### src/rtl/burst_write_engine.sv
// rtl/burst_write_engine.sv - burst write pipeline: one command plus N beats in, registered writes out, one response per burst
// Responses queue in a small FWFT FIFO; credits bound commands in flight so the FIFO never overflows.
module burst_write_engine #(
   parameter int DATA_WIDTH       = 32,
   parameter int ADDR_WIDTH       = 32,
   parameter int MAX_BURST_LENGTH = 16,
   parameter int RESP_DEPTH       = 4
) (
   input  logic                    clk,
   input  logic                    rst,
   input  logic [ADDR_WIDTH-1:0]   u_addr,
   input  logic [7:0]              u_length,
   input  logic [1:0]              u_burst,
   input  logic                    u_addr_valid,
   output logic                    u_addr_ready,
   input  logic [DATA_WIDTH-1:0]   u_data,
   input  logic [DATA_WIDTH/8-1:0] u_strb,
   input  logic                    u_data_valid,
   output logic                    u_data_ready,
   output logic [ADDR_WIDTH-1:0]   m_addr,
   output logic [DATA_WIDTH-1:0]   m_data,
   output logic [DATA_WIDTH/8-1:0] m_strb,
   output logic                    m_valid,
   output logic                    m_last,
   input  logic                    m_ready,
   output logic [1:0]              d_resp,
   output logic [ADDR_WIDTH-1:0]   d_resp_addr,
   output logic                    d_valid,
   input  logic                    d_ready
);

   localparam int BYTES = DATA_WIDTH / 8;
   localparam int PTR_W = (RESP_DEPTH > 1) ? $clog2(RESP_DEPTH) : 1;
   localparam int CNT_W = PTR_W + 1;
   localparam int SUM_W = CNT_W + 1;

   typedef enum logic {IDLE, BURST} state_t;

   state_t                  state;
   logic [7:0]              count;
   logic [7:0]              len_q;
   logic [1:0]              burst_q;
   logic                    err_q;
   logic [ADDR_WIDTH-1:0]   cur_addr;
   logic [ADDR_WIDTH-1:0]   start_addr;
   logic                    m_err;
   logic [ADDR_WIDTH-1:0]   m_start;
   logic [CNT_W-1:0]        outstanding;

   logic [CNT_W-1:0]        fifo_count;
   logic [PTR_W-1:0]        wptr;
   logic [PTR_W-1:0]        rptr;
   logic [1:0]              fifo_resp [RESP_DEPTH];
   logic [ADDR_WIDTH-1:0]   fifo_addr [RESP_DEPTH];

   logic                    credit_ok;
   logic                    beat;
   logic                    last_beat;
   logic                    fire;
   logic                    push;
   logic                    pop;
   logic                    len_err;
   logic                    align_err;
   logic                    wrap_err;
   logic                    cmd_err;
   logic [ADDR_WIDTH-1:0]   wrap_size;
   logic [ADDR_WIDTH-1:0]   incr_addr;
   logic [ADDR_WIDTH-1:0]   next_addr;

   assign credit_ok    = (SUM_W'(fifo_count) + SUM_W'(outstanding)) < SUM_W'(RESP_DEPTH);
   assign u_data_ready = (state == BURST) && (!m_valid || m_ready);
   assign beat         = u_data_valid && u_data_ready;
   assign last_beat    = beat && (count == 8'd0);
   // Accepting during the final beat lets the next burst start with no bubble.
   assign u_addr_ready = credit_ok && ((state == IDLE) || last_beat);
   assign fire         = u_addr_valid && u_addr_ready;
   assign push         = m_valid && m_ready && m_last;
   assign pop          = d_valid && d_ready;

   assign len_err   = (9'(u_length) + 9'd1) > 9'(MAX_BURST_LENGTH);
   assign align_err = (u_addr & ADDR_WIDTH'(BYTES - 1)) != '0;
   assign wrap_err  = (u_burst == 2'd2) &&
                      !((u_length == 8'd1) || (u_length == 8'd3) ||
                        (u_length == 8'd7) || (u_length == 8'd15));
   assign cmd_err   = len_err || align_err || (u_burst == 2'd3) || wrap_err;

   always_comb begin
      wrap_size = (ADDR_WIDTH'(len_q) + ADDR_WIDTH'(1)) * ADDR_WIDTH'(BYTES);
      incr_addr = cur_addr + ADDR_WIDTH'(BYTES);
      next_addr = cur_addr;
      case (burst_q)
         2'd1:    next_addr = incr_addr;
         2'd2:    next_addr = (cur_addr & ~(wrap_size - ADDR_WIDTH'(1))) |
                              (incr_addr & (wrap_size - ADDR_WIDTH'(1)));
         default: next_addr = cur_addr;
      endcase
   end

   always_ff @(posedge clk or posedge rst) begin
      if (rst) begin
         state       <= IDLE;
         count       <= '0;
         len_q       <= '0;
         burst_q     <= '0;
         err_q       <= 1'b0;
         cur_addr    <= '0;
         start_addr  <= '0;
         m_addr      <= '0;
         m_data      <= '0;
         m_strb      <= '0;
         m_valid     <= 1'b0;
         m_last      <= 1'b0;
         m_err       <= 1'b0;
         m_start     <= '0;
         outstanding <= '0;
      end else begin
         // Error bursts still emit every beat, with strobes forced off, to keep responses ordered.
         if (beat) begin
            m_addr   <= cur_addr;
            m_data   <= u_data;
            m_strb   <= err_q ? '0 : u_strb;
            m_last   <= (count == 8'd0);
            m_valid  <= 1'b1;
            m_err    <= err_q;
            m_start  <= start_addr;
            cur_addr <= next_addr;
            count    <= count - 8'd1;
         end else if (m_ready) begin
            m_valid <= 1'b0;
            m_last  <= 1'b0;
         end

         if (fire) begin
            cur_addr   <= u_addr;
            start_addr <= u_addr;
            count      <= u_length;
            len_q      <= u_length;
            burst_q    <= u_burst;
            err_q      <= cmd_err;
            state      <= BURST;
         end else if (last_beat) begin
            state <= IDLE;
         end

         case ({fire, push})
            2'b10:   outstanding <= outstanding + CNT_W'(1);
            2'b01:   outstanding <= outstanding - CNT_W'(1);
            default: outstanding <= outstanding;
         endcase
      end
   end

   always_ff @(posedge clk or posedge rst) begin
      if (rst) begin
         wptr       <= '0;
         rptr       <= '0;
         fifo_count <= '0;
         for (int i = 0; i < RESP_DEPTH; i++) begin
            fifo_resp[i] <= '0;
            fifo_addr[i] <= '0;
         end
      end else begin
         if (push) begin
            fifo_resp[wptr] <= m_err ? 2'b10 : 2'b00;
            fifo_addr[wptr] <= m_start;
            wptr            <= wptr + PTR_W'(1);
         end
         if (pop) begin
            rptr <= rptr + PTR_W'(1);
         end
         case ({push, pop})
            2'b10:   fifo_count <= fifo_count + CNT_W'(1);
            2'b01:   fifo_count <= fifo_count - CNT_W'(1);
            default: fifo_count <= fifo_count;
         endcase
      end
   end

   assign d_valid     = (fifo_count != '0);
   assign d_resp      = fifo_resp[rptr];
   assign d_resp_addr = fifo_addr[rptr];

endmodule
### config.mk
export PLATFORM = ihp-sg13g2
export DESIGN_NAME = burst_write_engine
export DESIGN_NICKNAME = d
export VERILOG_FILES = /design/src/rtl/burst_write_engine.sv
export SDC_FILE = /design/constraint.sdc
export NUM_CORES = 1
export LEC_CHECK = 0
export BUFFER_PORTS_ARGS = -buffer_cell sg13g2_buf_2
export CORE_ASPECT_RATIO = 1.5
export CORE_MARGIN = 22
export CORE_UTILIZATION = 50
export CTS_CLUSTER_SIZE = 5
export DETAILED_ROUTE_END_ITERATION = 8
export GPL_ROUTABILITY_DRIVEN = 0
export MAX_ROUTING_LAYER = Metal4
export PLACE_DENSITY = 0.73
export SYNTH_ARGS = -nofsm -noshare
export SYNTH_HDL_FRONTEND = slang
export SYNTH_SLANG_ARGS = --single-unit
### constraint.sdc
create_clock -name clk -period 8.6 [get_ports clk]
set_clock_uncertainty 0.2 [all_clocks]
set_input_delay 1.29 -clock clk [delete_from_list [all_inputs] [get_ports clk]]
set_output_delay 1.29 -clock clk [all_outputs]
set_load 0.05 [all_outputs]
# [Yosys cells after proc, flatten, opt, wreduce, memory -nomap -nowiden]
# Index checks and enable logic that the tools add are counted.
[totals] reg_bits=333 output_inout_bits=107
[op_classes] add_sub_neg=12 magnitude_cmp=5 n_eq_ne=12 mux=26 bitwise=7 reduce_logical=30
[ops] cell="$mux 32" n=5
[ops] cell="$bwmux 128" n=1
[ops] cell="$and 32x32->32" n=2
[ops] cell="$bmux 32 s2" n=1
[ops] cell="$demux 32 s2" n=1
[ops] cell="$pmux 32 s2" n=1
[ops] cell="$add 32x3->32 const B" n=1
[ops] cell="$not 32->32" n=1
[ops] cell="$or 32x32->32" n=1
[ops] cell="$reduce_bool 32->1" n=1
[ops] cell="$add 8x1->9 const B" n=2
[ops] cell="$mux 8" n=2
[ops] cell="$pmux 3 s2" n=2
[ops] cell="$sub 11x1->12 const B" n=1
[ops] cell="$eq 2x2->1 const B" n=5
[ops] cell="$logic_and 1x1->1" n=10
[ops] cell="$reduce_bool 2->1" n=5
[ops] cell="$gt 9x5->1 const B" n=1
[ops] cell="$bwmux 8" n=1
[ops] cell="$eq 8x1->1 const B" n=1
[ops] cell="$eq 8x2->1 const B" n=1
[ops] cell="$eq 8x3->1 const B" n=1
[ops] cell="$eq 8x4->1 const B" n=1
[ops] cell="$logic_not 8->1" n=1
[ops] cell="20 further kinds" n=43

# [Logic depth before layout (Yosys ltp)]
# Gate-level depths: netlist of the first run.
[logic_depth] depth_word=10 ltp_mapped=8 depth_no_buf=5

# [Worst setup path after synthesis of the first run]
# Ideal clock, no wire load.
[synth_path] kind="input -> output" start="in u_data_valid" end="out u_addr_ready" arrival_ps=1917 t_required_ps=7110 path_slack_ps=5193 cell_stages=5 path_buffers=1 cell_sequence="and2_1 -> buf_2 -> nand4_1 -> nand2_1 -> and2_1"
[synth_via] elab_chain_len=4
[synth_lines] element="from (decl)" line_no="18" source="input logic u_data_valid,"
[synth_lines] element="$logic_and 1x1->1" line_no="72" source="assign beat = u_data_valid && u_data_ready;"
[synth_lines] element="$logic_and 1x1->1" line_no="73" source="assign last_beat = beat && (count == 8'd0);"
[synth_lines] element="$logic_or 1x1->1" line_no="75" source="assign u_addr_ready = credit_ok && ((state == IDLE) || last_beat);"
[synth_lines] element="$logic_and 1x1->1" line_no="75"
[synth_lines] element="to (decl)" line_no="15" source="output logic u_addr_ready,"
# Every way passes these cells.

# [Final worst setup path of the first run]
# Ends and elaborated chain as after synthesis.

==> results of run 1 <==
==> cell usage after synthesis (13+ instances only) <==
cell type and instances:
mux2_1 236, nand4_1 20, a21oi_1 15, mux4_1 33
nor3_1 16, and2_1 13, inv_1 40, buf_1 46
buf_2 15, xnor2_1 23, nand3_1 13, dfrbpq_1 329
nand2_1 58, o21ai_1 82, nor2_1 19, xor2_1 15
==> registers in the layout (all words and copies together), names as in the netlist, 4 cells and up <==
signal,cells
fifo_resp,4
count,8
m_start,32
m_addr,32
cur_addr,32
m_strb,4
start_addr,32
fifo_addr,128
len_q,8
m_data,32
==> stage by stage <==
stage	hold slack [ns]	std cells	total power, W	utilization [%]
2_1_floorplan	0.0600	1042	0.00386	-
3_3_place_gp	0.0719	1272	0.00412	53.9
3_5_place_dp	0.0721	1272	0.00414	53.9
4_1_cts	0.0777	1370	0.00636	62.5
5_1_grt	0.0847	1370	0.00653	62.5
6_report	0.0748	1370	0.00633	62.5
==> cells by family after synthesis <==
family | synth area share (%)
other | 0.0280
AO/OA/AOI/OAI | 4.19
flip-flops | 62.2
multiplexers | 21.5
XOR/XNOR | 2.13
AND/OR/NAND/NOR | 5.90
buffers and inverters | 4.00
==> where the power goes <==
| part | total [W] | switching (W) | internal [W] |
|---|---|---|---|
| Combinational | 0.00114 | 0.000596 | 0.000545 |
| Sequential | 0.00298 | 0.000254 | 0.00273 |
| Clock | 0.00221 | 0.000583 | 0.00162 |
| Total | 0.00633 | 0.00143 | 0.00489 |
==> final timing paths <==
kind	to	from	slack, ns
min in group asynchronous	m_addr[22]	rst	0.96
hold reg to reg	outstanding[2]	outstanding[2]	0.07
hold / removal	outstanding[2]	outstanding[2]	0.07
setup / recovery	u_addr_ready	u_data_valid	4.96
setup reg to reg	start_addr[19]	count[4]	5.77
max in group asynchronous	fifo_addr[68]	rst	5.78
==> routing by layer <==
layer	vias to the layer above	GRT usage, %	share of wire, %
Metal1	4641	-	-
Metal2	4127	21.3	54
Metal3	131	13.1	43
Metal4	0	0.349	2.3
Metal5	-	-	0
==> worst max-delay path: cells and delay by family <==
family,cells,cell delay [ns]
AND/OR/NAND/NOR,4,0.65
buffers and inverters,2,0.20
==> area by class of cell <==
class	count	area (um2)	area share (%)
tie	1	7.26	0.0227
timing repair buffer	306	2560	8.00
sequential	329	16100	50.3
multi-input combinational	596	8750	27.3
clock buffer	97	4380	13.7
clock inverter	1	5.44	0.0170
inverter	40	218	0.680
==> results by group, run 1 <==
Finish
  • Fill count: between 2000 and 2500
  • Area grow syn2layout: 23.7%
  • Fin area: 32000 um2
  • Nets: 1441
  • Commonest non-fill, non-tap cell in the layout: dfrbpq_1
  • Share of layout cells above drive strength 1: a little over a fifth
  • Commonest non-fill, non-tap cells in the layout: dfrbpq_1 (329), mux2_1 (236), buf_2 (189)
  • Antenna fix cells: 0

Place
  • DP Wirelength: 35200 um
  • Placed inst area: 27700 um2
  • Place WS: around 4.9 ns
  • Port bufs: 189

Drt
  • Avg Vias per Cell: 6.50
  • Avg WL per Cell: 34.4 um
  • Detail Route Metal3 WL: 20500 um
  • Vias: 8899
  • DR DRC count: 0
  • Metal2 WL: 25600 um
  • WL final: 47200 um
  • Routed Antenna Nets: 0
  • DRT iter0 DRCs: 407
  • Routed Metal4 length: 1110 um
  • Initial DRT Pass Iterations: 4

Synth
  • Top FF cell, synth: dfrbpq_1
  • Yosys reg bits: 329
  • Syn Nets: 1126
  • Post-synth top area cell: dfrbpq_1
  • Sequential share of the synthesized area: 62.2%
  • Library cells used by synthesis: 33
  • Cell Area, Synth: 25900 um2
  • Syn Inst Count: 1042
  • Mean post-synth cell area: roughly 25 um2
  • Yosys warning count: 1
  • Largest cells by area after synthesis: dfrbpq_1 (62%), mux2_1 (17%), mux4_1 (4.9%)
  • Synth top area share: 62.2%

Clocking
  • CTS tree: built
  • # Post-CTS Setup Buffers: 0
  • Htree depth: 4
  • Root Buffer: buf_8
  • Post-cts resize count: 0
  • Worst-path clk slew: around 0.02 ns
  • Num CTS Buffers: 83
  • Clk buf depth: 3
  • Clock Latency Late Sink: 0.40 ns
  • Num Clock Sinks: between 300 and 400
  • CTS Hold Bufs: 0

Power and ir drop
  • Pleak: 1500 nW
  • PD cells: 198 nW/um2
  • Max VDD drop: 0.00192 V

Worst setup path
  • Critical path launch point type: input pin
  • CP peak stage delay: 0.25 ns
  • CP Data Required Time: 7.11 ns
  • Worst-path maximum fanout: 7
  • Critical-path top delay cell: nand4_1
  • Crit-path cells: buf_2 > and2_1 > nand4_1 > nand2_1 > and2_1 > buf_2
  • Worst Reg-to-Reg Cells: 10
  • Setup Crit Path Kind: in2out
  • Critical path endpoint category: output pin
  • WP data arrival: around 2.2 ns

Global route
  • Total GRT Usage: 11.7%
  • Grt ovf: 0
  • Initial antenna violation count: 0
  • Largest net degree at the start of global routing: 17
  • Vias in the first global route: between 9000 and 10000
  • First-pass GRT wire length: 71500 um

Die
  • Core area: 51300 um2
  • Tap Cells: 0
  • DIE AREA: 74200 um2
  • Num rows: 73
  • Die height: 323 um
  • IO Pins: 191
  • Starting Density: 50.5%
  • Die width: 230 um

Timing
  • Slew Limit Fails: 0
  • Pins over their fanout limit: 1
  • RSZ-0062 raised after global routing: false
  • Final Hold Fails: 0
  • Fmax: 0.275 GHz
  • Final min period: 3.64 ns
  • Setup-failing EPs final: 0
  • Setup TNS: 0 ns
  • Max-slew headroom: between 60% and 70%
  • Fin worst setup slack: between 4 and 5 ns
  • Slew @ Worst Pin: between 0.8 and 0.9 ns
  • Final period utilization: 42.3%

Status
  • Failing checks: max-fanout violations
  • Status: finished, violations left

Flow run
  • Max cap viols: 0

Hold path
  • Hold WC Path Type: reg2reg
  • Hold Path Stages: 1
(Power assumes the default switching activity.)
==> inputs of run 2 (changes only) <==
Settings changed: ABC_AREA set to 1.
Clock period 8.6 ns to 3.5 ns, I/O delays scaled along.
==> run 2 against run 1 <==
Clock power increased by 150%. Critical path depth rose by 9. Utilization is 0.42 points higher. Clock-buffer cell count unchanged. Synthesized area is 1.7% higher. Sequential power grew 69%. First-iteration DRC count is 62% higher. Final cell count increased by 37%. Synthesized cell count increased by 45%. Critical path type is now reg2reg. Worst hold slack improved by 0.0089 ns. Global-route usage increased by 1.2 points. Non-clock buffer count is 61 higher. Largest power group is now clock. The flow still finishes with violations (max-fanout violations).
==> results by group, run 2 <==
Die
  • Core area: 52400 um2 (was 51300 um2)
  • Starting Density: 50.3% (was 50.5%)
  • Num rows: 74 (was 73)
  • DIE AREA: 75200 um2 (was 74200 um2)
  • Die width: 231 um (was 230 um)
  • IO Pins: 191 (unchanged)
  • Tap Cells: 0 (unchanged)
  • Die height: 325 um (was 323 um)

Drt
  • Detail Route Metal3 WL: 22200 um (was 20500 um)
  • Metal2 WL: 29600 um (was 25600 um)
  • Routed Antenna Nets: 0 (unchanged)
  • Avg Vias per Cell: 6.28 (was 6.50)
  • DR DRC count: 0 (unchanged)
  • WL final: 53500 um (was 47200 um)
  • Initial DRT Pass Iterations: 5 (was 4)
  • DRT iter0 DRCs: 661 (was 407)
  • Vias: 11800 (was 8899)
  • Top sig layer: Metal4 (unchanged)
  • Avg WL per Cell: 28.5 um (was 34.4 um)
  • Routed Metal4 length: 1700 um (was 1110 um)

Finish
  • Area grow syn2layout: 25.1% (was 23.7%)
  • Commonest non-fill, non-tap cells in the layout: nand2_1 (335), dfrbpq_1 (329), o21ai_1 (250) (was dfrbpq_1 (329), mux2_1 (236), buf_2 (189))
  • Share of layout cells above drive strength 1: 16.7% (was 21.2%)
  • Top reg by flops: fifo_addr (unchanged)
  • Area of the multi-input gates: 8690 um2 (was 8750 um2)
  • Max reg flops: 128 (unchanged)
  • Seq. cell area: 16100 um2 (unchanged)
  • Antenna fix cells: 0 (unchanged)
  • Fill count: 2523 (was 2269)
  • Nets: 1949 (was 1441)
  • Commonest non-fill, non-tap cell in the layout: nand2_1 (was dfrbpq_1)

Timing
  • Setup-failing EPs final: 0 (unchanged)
  • Final period utilization: 78.9%
  • Slew @ Worst Pin: 0.436 ns (was 0.808 ns)
  • Setup TNS: 0 ns (unchanged)
  • RSZ-0062 raised after global routing: false (unchanged)
  • Slew Limit Fails: 0 (unchanged)
  • Max-slew headroom: 82.6% (was 67.8%)
  • Fmax: 0.362 GHz
  • Final Hold Fails: 0 (unchanged)
  • Pins over their fanout limit: 1 (unchanged)
  • Final min period: 2.76 ns

Power and ir drop
  • PD cells: 353 nW/um2 (was 198 nW/um2)
  • Pleak: 1480 nW (was 1500 nW)
  • Switch share: 19.7% (was 22.7%)
  • Max VDD drop: 0.00371 V (was 0.00192 V)
  • Clock share of power: 47.0% (was 34.9%)
  • Power, Total: 0.0116 W (was 0.00633 W)
  • Pint: 0.00932 W (was 0.00489 W)
  • Switching Power: 0.00229 W (was 0.00143 W)
  • Logic pwr share: 9.5% (was 18.0%)
  • Reg power frac: 43.5% (was 47.1%)

Synth
  • Cell Area, Synth: 26300 um2 (was 25900 um2)
  • Yosys reg bits: 329 (unchanged)
  • Syn Inst Count: 1508 (was 1042)
  • Most common library cells after synthesis: nand2_1 (335), dfrbpq_1 (329), o21ai_1 (250) (was dfrbpq_1 (329), mux2_1 (236), o21ai_1 (82))
  • Syn Nets: 1592 (was 1126)
  • Synth top area share: 61.2% (was 62.2%)
  • Yosys warning count: 1 (unchanged)
  • Largest cells by area after synthesis: dfrbpq_1 (61%), nand2_1 (9.2%), o21ai_1 (8.6%) (was dfrbpq_1 (62%), mux2_1 (17%), mux4_1 (4.9%))
  • Post-synth top area cell: dfrbpq_1 (unchanged)
  • Top-count cell post-synth: nand2_1 (was dfrbpq_1)
  • Mean post-synth cell area: 17.5 um2 (was 24.9 um2)
  • Sequential share of the synthesized area: 61.2% (was 62.2%)
  • Library cells used by synthesis: 33 (unchanged)
  • Top FF cell, synth: dfrbpq_1 (unchanged)

Hold path
  • Hold WC Path Type: reg2reg (unchanged)

Global route
  • First-pass GRT wire length: 83000 um (was 71500 um)
  • Initial antenna violation count: 0 (unchanged)
  • Grt ovf: 0 (unchanged)
  • Total GRT Usage: 12.9% (was 11.7%)
  • Largest net degree at the start of global routing: 17 (unchanged)
  • Vias in the first global route: 11900 (was 9859)

Flow run
  • Max cap viols: 0 (unchanged)

Clocking
  • Num CTS Buffers: 83 (unchanged)
  • Clock Latency Late Sink: 0.31 ns (was 0.40 ns)
  • Num Clock Sinks: 329 (unchanged)
  • # Post-CTS Setup Buffers: 0 (unchanged)
  • CTS Hold Bufs: 0 (unchanged)
  • CTS tree: built (unchanged)
  • Clk buf depth: 3 (unchanged)
  • Post-cts resize count: 0 (unchanged)
  • Worst-path clk slew: 0.02 ns (about the same)
  • Root Buffer: buf_16 (was buf_8)
  • Htree depth: 4 (unchanged)

Status
  • Status: finished, violations left (unchanged)
  • Failing checks: max-fanout violations (unchanged)

Worst setup path
  • Critical path launch point type: flop (was input pin)
  • CP Data Required Time: 3.49 ns (was 7.11 ns)
  • Critical path endpoint category: flop (was output pin)
  • WP data arrival: 2.75 ns (was 2.15 ns)
  • Worst-path maximum fanout: 8 (was 7)
  • Setup Crit Path Kind: reg2reg (was in2out)

Place
  • DP Wirelength: 40200 um (was 35200 um)
  • Port bufs: 189 (unchanged)
[run 2: cell types whose count changed after synthesis, sizes merged, moves of 14 or more]
| cell | before | now |
|---|---|---|
| nand2 | 58 | 340 |
| mux2 | 238 | 39 |
| o21ai | 82 | 250 |
| a21oi | 15 | 117 |
| inv | 40 | 127 |
| nor2 | 19 | 56 |
| a22oi | 8 | 44 |
| mux4 | 33 | 0 |
| buf | 76 | 95 |
| nand3 | 13 | 29 |
| nand4 | 20 | 4 |
| xor2 | 15 | 1 |
[run 2: area by class of cell]
| type | count | share of cell area (%) |
|---|---|---|
| clock buffer | 97 | 13.4 |
| clock inverter | 1 | 0.0165 |
| inverter | 127 | 2.16 |
| multi-input combinational | 956 | 26.4 |
| sequential | 329 | 48.9 |
| tie | 1 | 0.0220 |
| timing repair buffer | 367 | 9.14 |
[run 2: path summary, 6_finish.rpt]
check                               from            end  slack, ns  cells past startpoint
setup reg to reg                count[0]   cur_addr[25]       0.74                     15
hold / removal             fifo_addr[99]  fifo_addr[99]       0.08                      2
setup / recovery                count[0]   cur_addr[25]       0.74                     15
max in group asynchronous            rst  fifo_addr[54]       1.85                      6
min in group asynchronous            rst       len_q[6]       0.25                      2
hold reg to reg            fifo_addr[99]  fifo_addr[99]       0.08                      2
[run 2: critical path, stage by stage (launching register included)]
cell and delay (ns):
dfrbpq_1 0.21, nor3_2 0.13, nand2b_1 0.11, nor2_1 0.14, nand3_1 0.18, nor2_1 0.13
nand2_1 0.13, nand2_1 0.11, nand3_1 0.24, inv_2 0.11, buf_1 0.16, buf_1 0.20
buf_1 0.18, buf_1 0.19, nand2_1 0.12, a22oi_1 0.10
[run 2: power groups by stage]
| stage | logic (W) | registers (W) | clock network, W |
|---|---|---|---|
| 2_1_floorplan | 0.000723 | 0.00509 | 0 |
| 3_3_place_gp | 0.00111 | 0.00509 | 0 |
| 3_5_place_dp | 0.00112 | 0.00509 | 0 |
| 4_1_cts | 0.00113 | 0.00505 | 0.00548 |
| 5_1_grt | 0.00121 | 0.00505 | 0.00563 |
| 6_report | 0.00111 | 0.00505 | 0.00546 |
[run 2: layer usage]
metal,vias to the layer above,GRT usage (%)
Metal1,6016,-
Metal2,5462,24.8
Metal3,308,13.7
Metal4,0,0.0116
Metal5,-,-
[run 2: through the flow]
stage | setup slack [ns] | utilization, % | instance area, um2 | hold slack (ns) | std cells
6_report | 0.738 | 62.9 | 32900 | 0.0837 | 1878
5_1_grt | 0.543 | 62.9 | 32900 | 0.0831 | 1878
4_1_cts | 0.763 | 62.9 | 32900 | 0.0878 | 1878
3_5_place_dp | 0.640 | 54.5 | 28500 | 0.0812 | 1780
3_3_place_gp | 0.759 | 54.5 | 28500 | 0.0770 | 1780
2_1_floorplan | 1.14 | - | 26300 | 0.0679 | 1508
[run 2: logic make-up after synthesis]
kind of cell    after synthesis  synth area share (%)
mux                          39                  2.69
buf+inv                     222                  5.79
xor+xnor                     24                  1.32
simple gates                466                  13.7
flops                       329                  61.2
other cells                   1                0.0276
compound gates              427                  15.3
==> inputs of run 3 (changes only) <==
Settings changed: ABC_AREA 1 to 0, PLACE_DENSITY 0.73 to 0.76.
Clock period 3.5 ns to 2.4 ns, I/O delays scaled along.
==> run 3 against run 2 <==
Total power up 97%. Via count down 20%. The flow still finishes with violations (max-fanout violations). Sequential cell count unchanged. Utilization up 2.8 points. Routed wire length down 7.2%. Register-to-register slack worse by 0.33 ns. Worst hold slack worse by 0.021 ns. Largest power group is now registers. Critical endpoint is now u_addr_ready. Worst setup slack worse by 0.42 ns. Final cell count down 21%.
==> results by group, run 3 (same netlist as run 1, synthesis figures left out) <==
Die
  • Starting Density: 50.5% (was 50.3%)
  • IO Pins: 191 (unchanged)
  • Die width: 230 um (was 231 um)
  • Die height: 323 um (was 325 um)
  • Num rows: 73 (was 74)
  • Core area: 51300 um2 (was 52400 um2)
  • Tap Cells: 0 (unchanged)
  • DIE AREA: 74200 um2 (was 75200 um2)

Timing
  • Slew @ Worst Pin: 0.450 ns (was 0.436 ns)
  • Pins over their fanout limit: 1 (unchanged)
  • Max-slew headroom: 82.1% (was 82.6%)
  • Setup-failing EPs final: 0 (unchanged)
  • Final Hold Fails: 0 (unchanged)
  • Slew Limit Fails: 0 (unchanged)
  • Final min period: 2.08 ns
  • RSZ-0062 raised after global routing: false (unchanged)
  • Hold_ws: 0.0628 ns (was 0.0837 ns)
  • Setup TNS: 0 ns (unchanged)
  • Final period utilization: between 80% and 90%
  • Fin worst setup slack: 0.321 ns (was 0.738 ns)
  • Fmax: 0.481 GHz

Drt
  • DRT iter0 DRCs: 495 (was 661)
  • Initial DRT Pass Iterations: 4 (was 5)
  • Avg WL per Cell: 33.4 um (was 28.5 um)
  • DR DRC count: 0 (unchanged)
  • Routed Antenna Nets: 0 (unchanged)
  • Avg Vias per Cell: 6.35 (was 6.28)
  • WL final: 49600 um (was 53500 um)
  • Vias: 9430 (was 11800)

Worst setup path
  • Critical path launch point type: input pin (was flop)
  • CP Data Required Time: 1.84 ns (was 3.49 ns)
  • Worst Reg-to-Reg Cells: 6 (was 15)
  • Critical path endpoint category: output pin (was flop)
  • WP data arrival: 1.52 ns (was 2.75 ns)
  • Setup Crit Path Kind: in2out (was reg2reg)
  • Worst-path maximum fanout: 4 (was 8)

Place
  • Place WS: 0.345 ns (was 0.640 ns)
  • DP Wirelength: 35600 um (was 40200 um)
  • Port bufs: 189 (unchanged)
  • Placed cell count: 1305 (was 1780)
  • Placed inst area: 28000 um2 (was 28500 um2)

Finish
  • Fill count: 2118 (was 2523)
  • Area of the multi-input gates: 8750 um2 (was 8690 um2)
  • Share of layout cells above drive strength 1: 20.6% (was 16.7%)
  • Antenna fix cells: 0 (unchanged)
  • Fin cells: 1484 (was 1878)
  • Nets: 1555 (was 1949)
  • Fin area: 33700 um2 (was 32900 um2)
  • Max reg flops: 128 (unchanged)
  • Seq. cell area: 16100 um2 (unchanged)
  • Top reg by flops: fifo_addr (unchanged)
  • Area grow syn2layout: 30.0% (was 25.1%)
  • Commonest non-fill, non-tap cells in the layout: dfrbpq_1 (329), mux2_1 (236), buf_2 (199) (was nand2_1 (335), dfrbpq_1 (329), o21ai_1 (250))
  • Commonest non-fill, non-tap cell in the layout: dfrbpq_1 (was nand2_1)

Global route
  • First-pass GRT wire length: 75000 um (was 83000 um)
  • Total GRT Usage: 12.3% (was 12.9%)
  • Grt ovf: 0 (unchanged)
  • Vias in the first global route: 10200 (was 11900)
  • Largest net degree at the start of global routing: 17 (unchanged)
  • Initial antenna violation count: 1 (was 0)

Power and ir drop
  • Clock share of power: 34.6% (was 47.0%)
  • PD cells: 679 nW/um2 (was 353 nW/um2)
  • Reg power frac: 46.8% (was 43.5%)
  • Switch share: 22.8% (was 19.7%)
  • Switching Power: 0.00522 W (was 0.00229 W)
  • Logic pwr share: 18.6% (was 9.5%)
  • Max VDD drop: 0.0158 V (was 0.00371 V)
  • Pint: 0.0176 W (was 0.00932 W)
  • Pleak: 1440 nW (was 1480 nW)

Clocking
  • CTS tree: built (unchanged)
  • Root Buffer: buf_8 (was buf_16)
  • Htree depth: 4 (unchanged)
  • Clock Latency Late Sink: 0.40 ns (was 0.31 ns)
  • # Post-CTS Setup Buffers: 0 (unchanged)
  • Clk buf depth: 3 (unchanged)
  • Num CTS Buffers: 83 (unchanged)
  • Worst-path clk slew: 0.02 ns (about the same)
  • Num Clock Sinks: 329 (unchanged)

Status
  • Failing checks: max-fanout violations (unchanged)
  • Status: finished, violations left (unchanged)

Hold path
  • Hold Path Stages: 3 (was 2)
  • Hold WC Path Type: in2reg (was reg2reg)

Flow run
  • Max cap viols: 0 (unchanged)
## run 3: path summary, 6_finish.rpt
path / start / endpoint / slack [ns]
max: m_ready / u_addr_ready / 0.32
min: u_addr_valid / state / 0.06
max reg2reg: count[4] / outstanding[1] / 0.41
min reg2reg: m_strb[1] / m_strb[1] / 0.08
max in group asynchronous: rst / fifo_addr[1] / 0.84
min in group asynchronous: rst / m_addr[20] / 0.39
## run 3: timing repair
action	CTS	global route
endpoints found under the hold margin	120	2
hold buffers	79	2
gates resized for setup	0	0
## run 3: layout make-up
| cell class | instances | share of cell area (%) |
|---|---|---|
| clock inverter | 1 | 0.0162 |
| multi-input combinational | 596 | 26.0 |
| timing repair buffer | 420 | 12.5 |
| inverter | 40 | 0.663 |
| clock buffer | 97 | 13.0 |
| sequential | 329 | 47.9 |
| tie | 1 | 0.0216 |
## run 3: stage by stage
step	total power (W)	util [%]
floorplan	0.0137	-
global placement	0.0148	54.6
detailed placement	0.0149	54.6
CTS	0.0229	65.6
global route	0.0236	65.7
finish	0.0229	65.7
## run 3: worst max-delay path, cell delays in order
cell and delay, ns:
dlygate4sd3_1 0.37, buf_2 0.10, nand2b_1 0.10, nand4_1 0.19
nand2_1 0.12, and2_1 0.11, buf_2 0.16
## run 3: power by group through the flow
stage	Combinational [W]	Clock [W]	Sequential, W
after floorplan	0.00252	0	0.0112
after global placement	0.00411	0	0.0107
after detailed placement	0.00415	0	0.0107
after CTS	0.00427	0.00794	0.0107
after global routing	0.00454	0.00818	0.0109
final	0.00425	0.00792	0.0107
## run 3: per-layer routing
layer   global-route usage (%)  share of wire (%)  wire length [um]  vias to the layer above
Metal5                       -                  0                 0                        -
Metal4                   0.124                2.1              1040                        0
Metal3                    13.4                 42             20700                      158
Metal2                    23.0                 56             27900                     4388
Metal1                       -                  -                 -                     4884
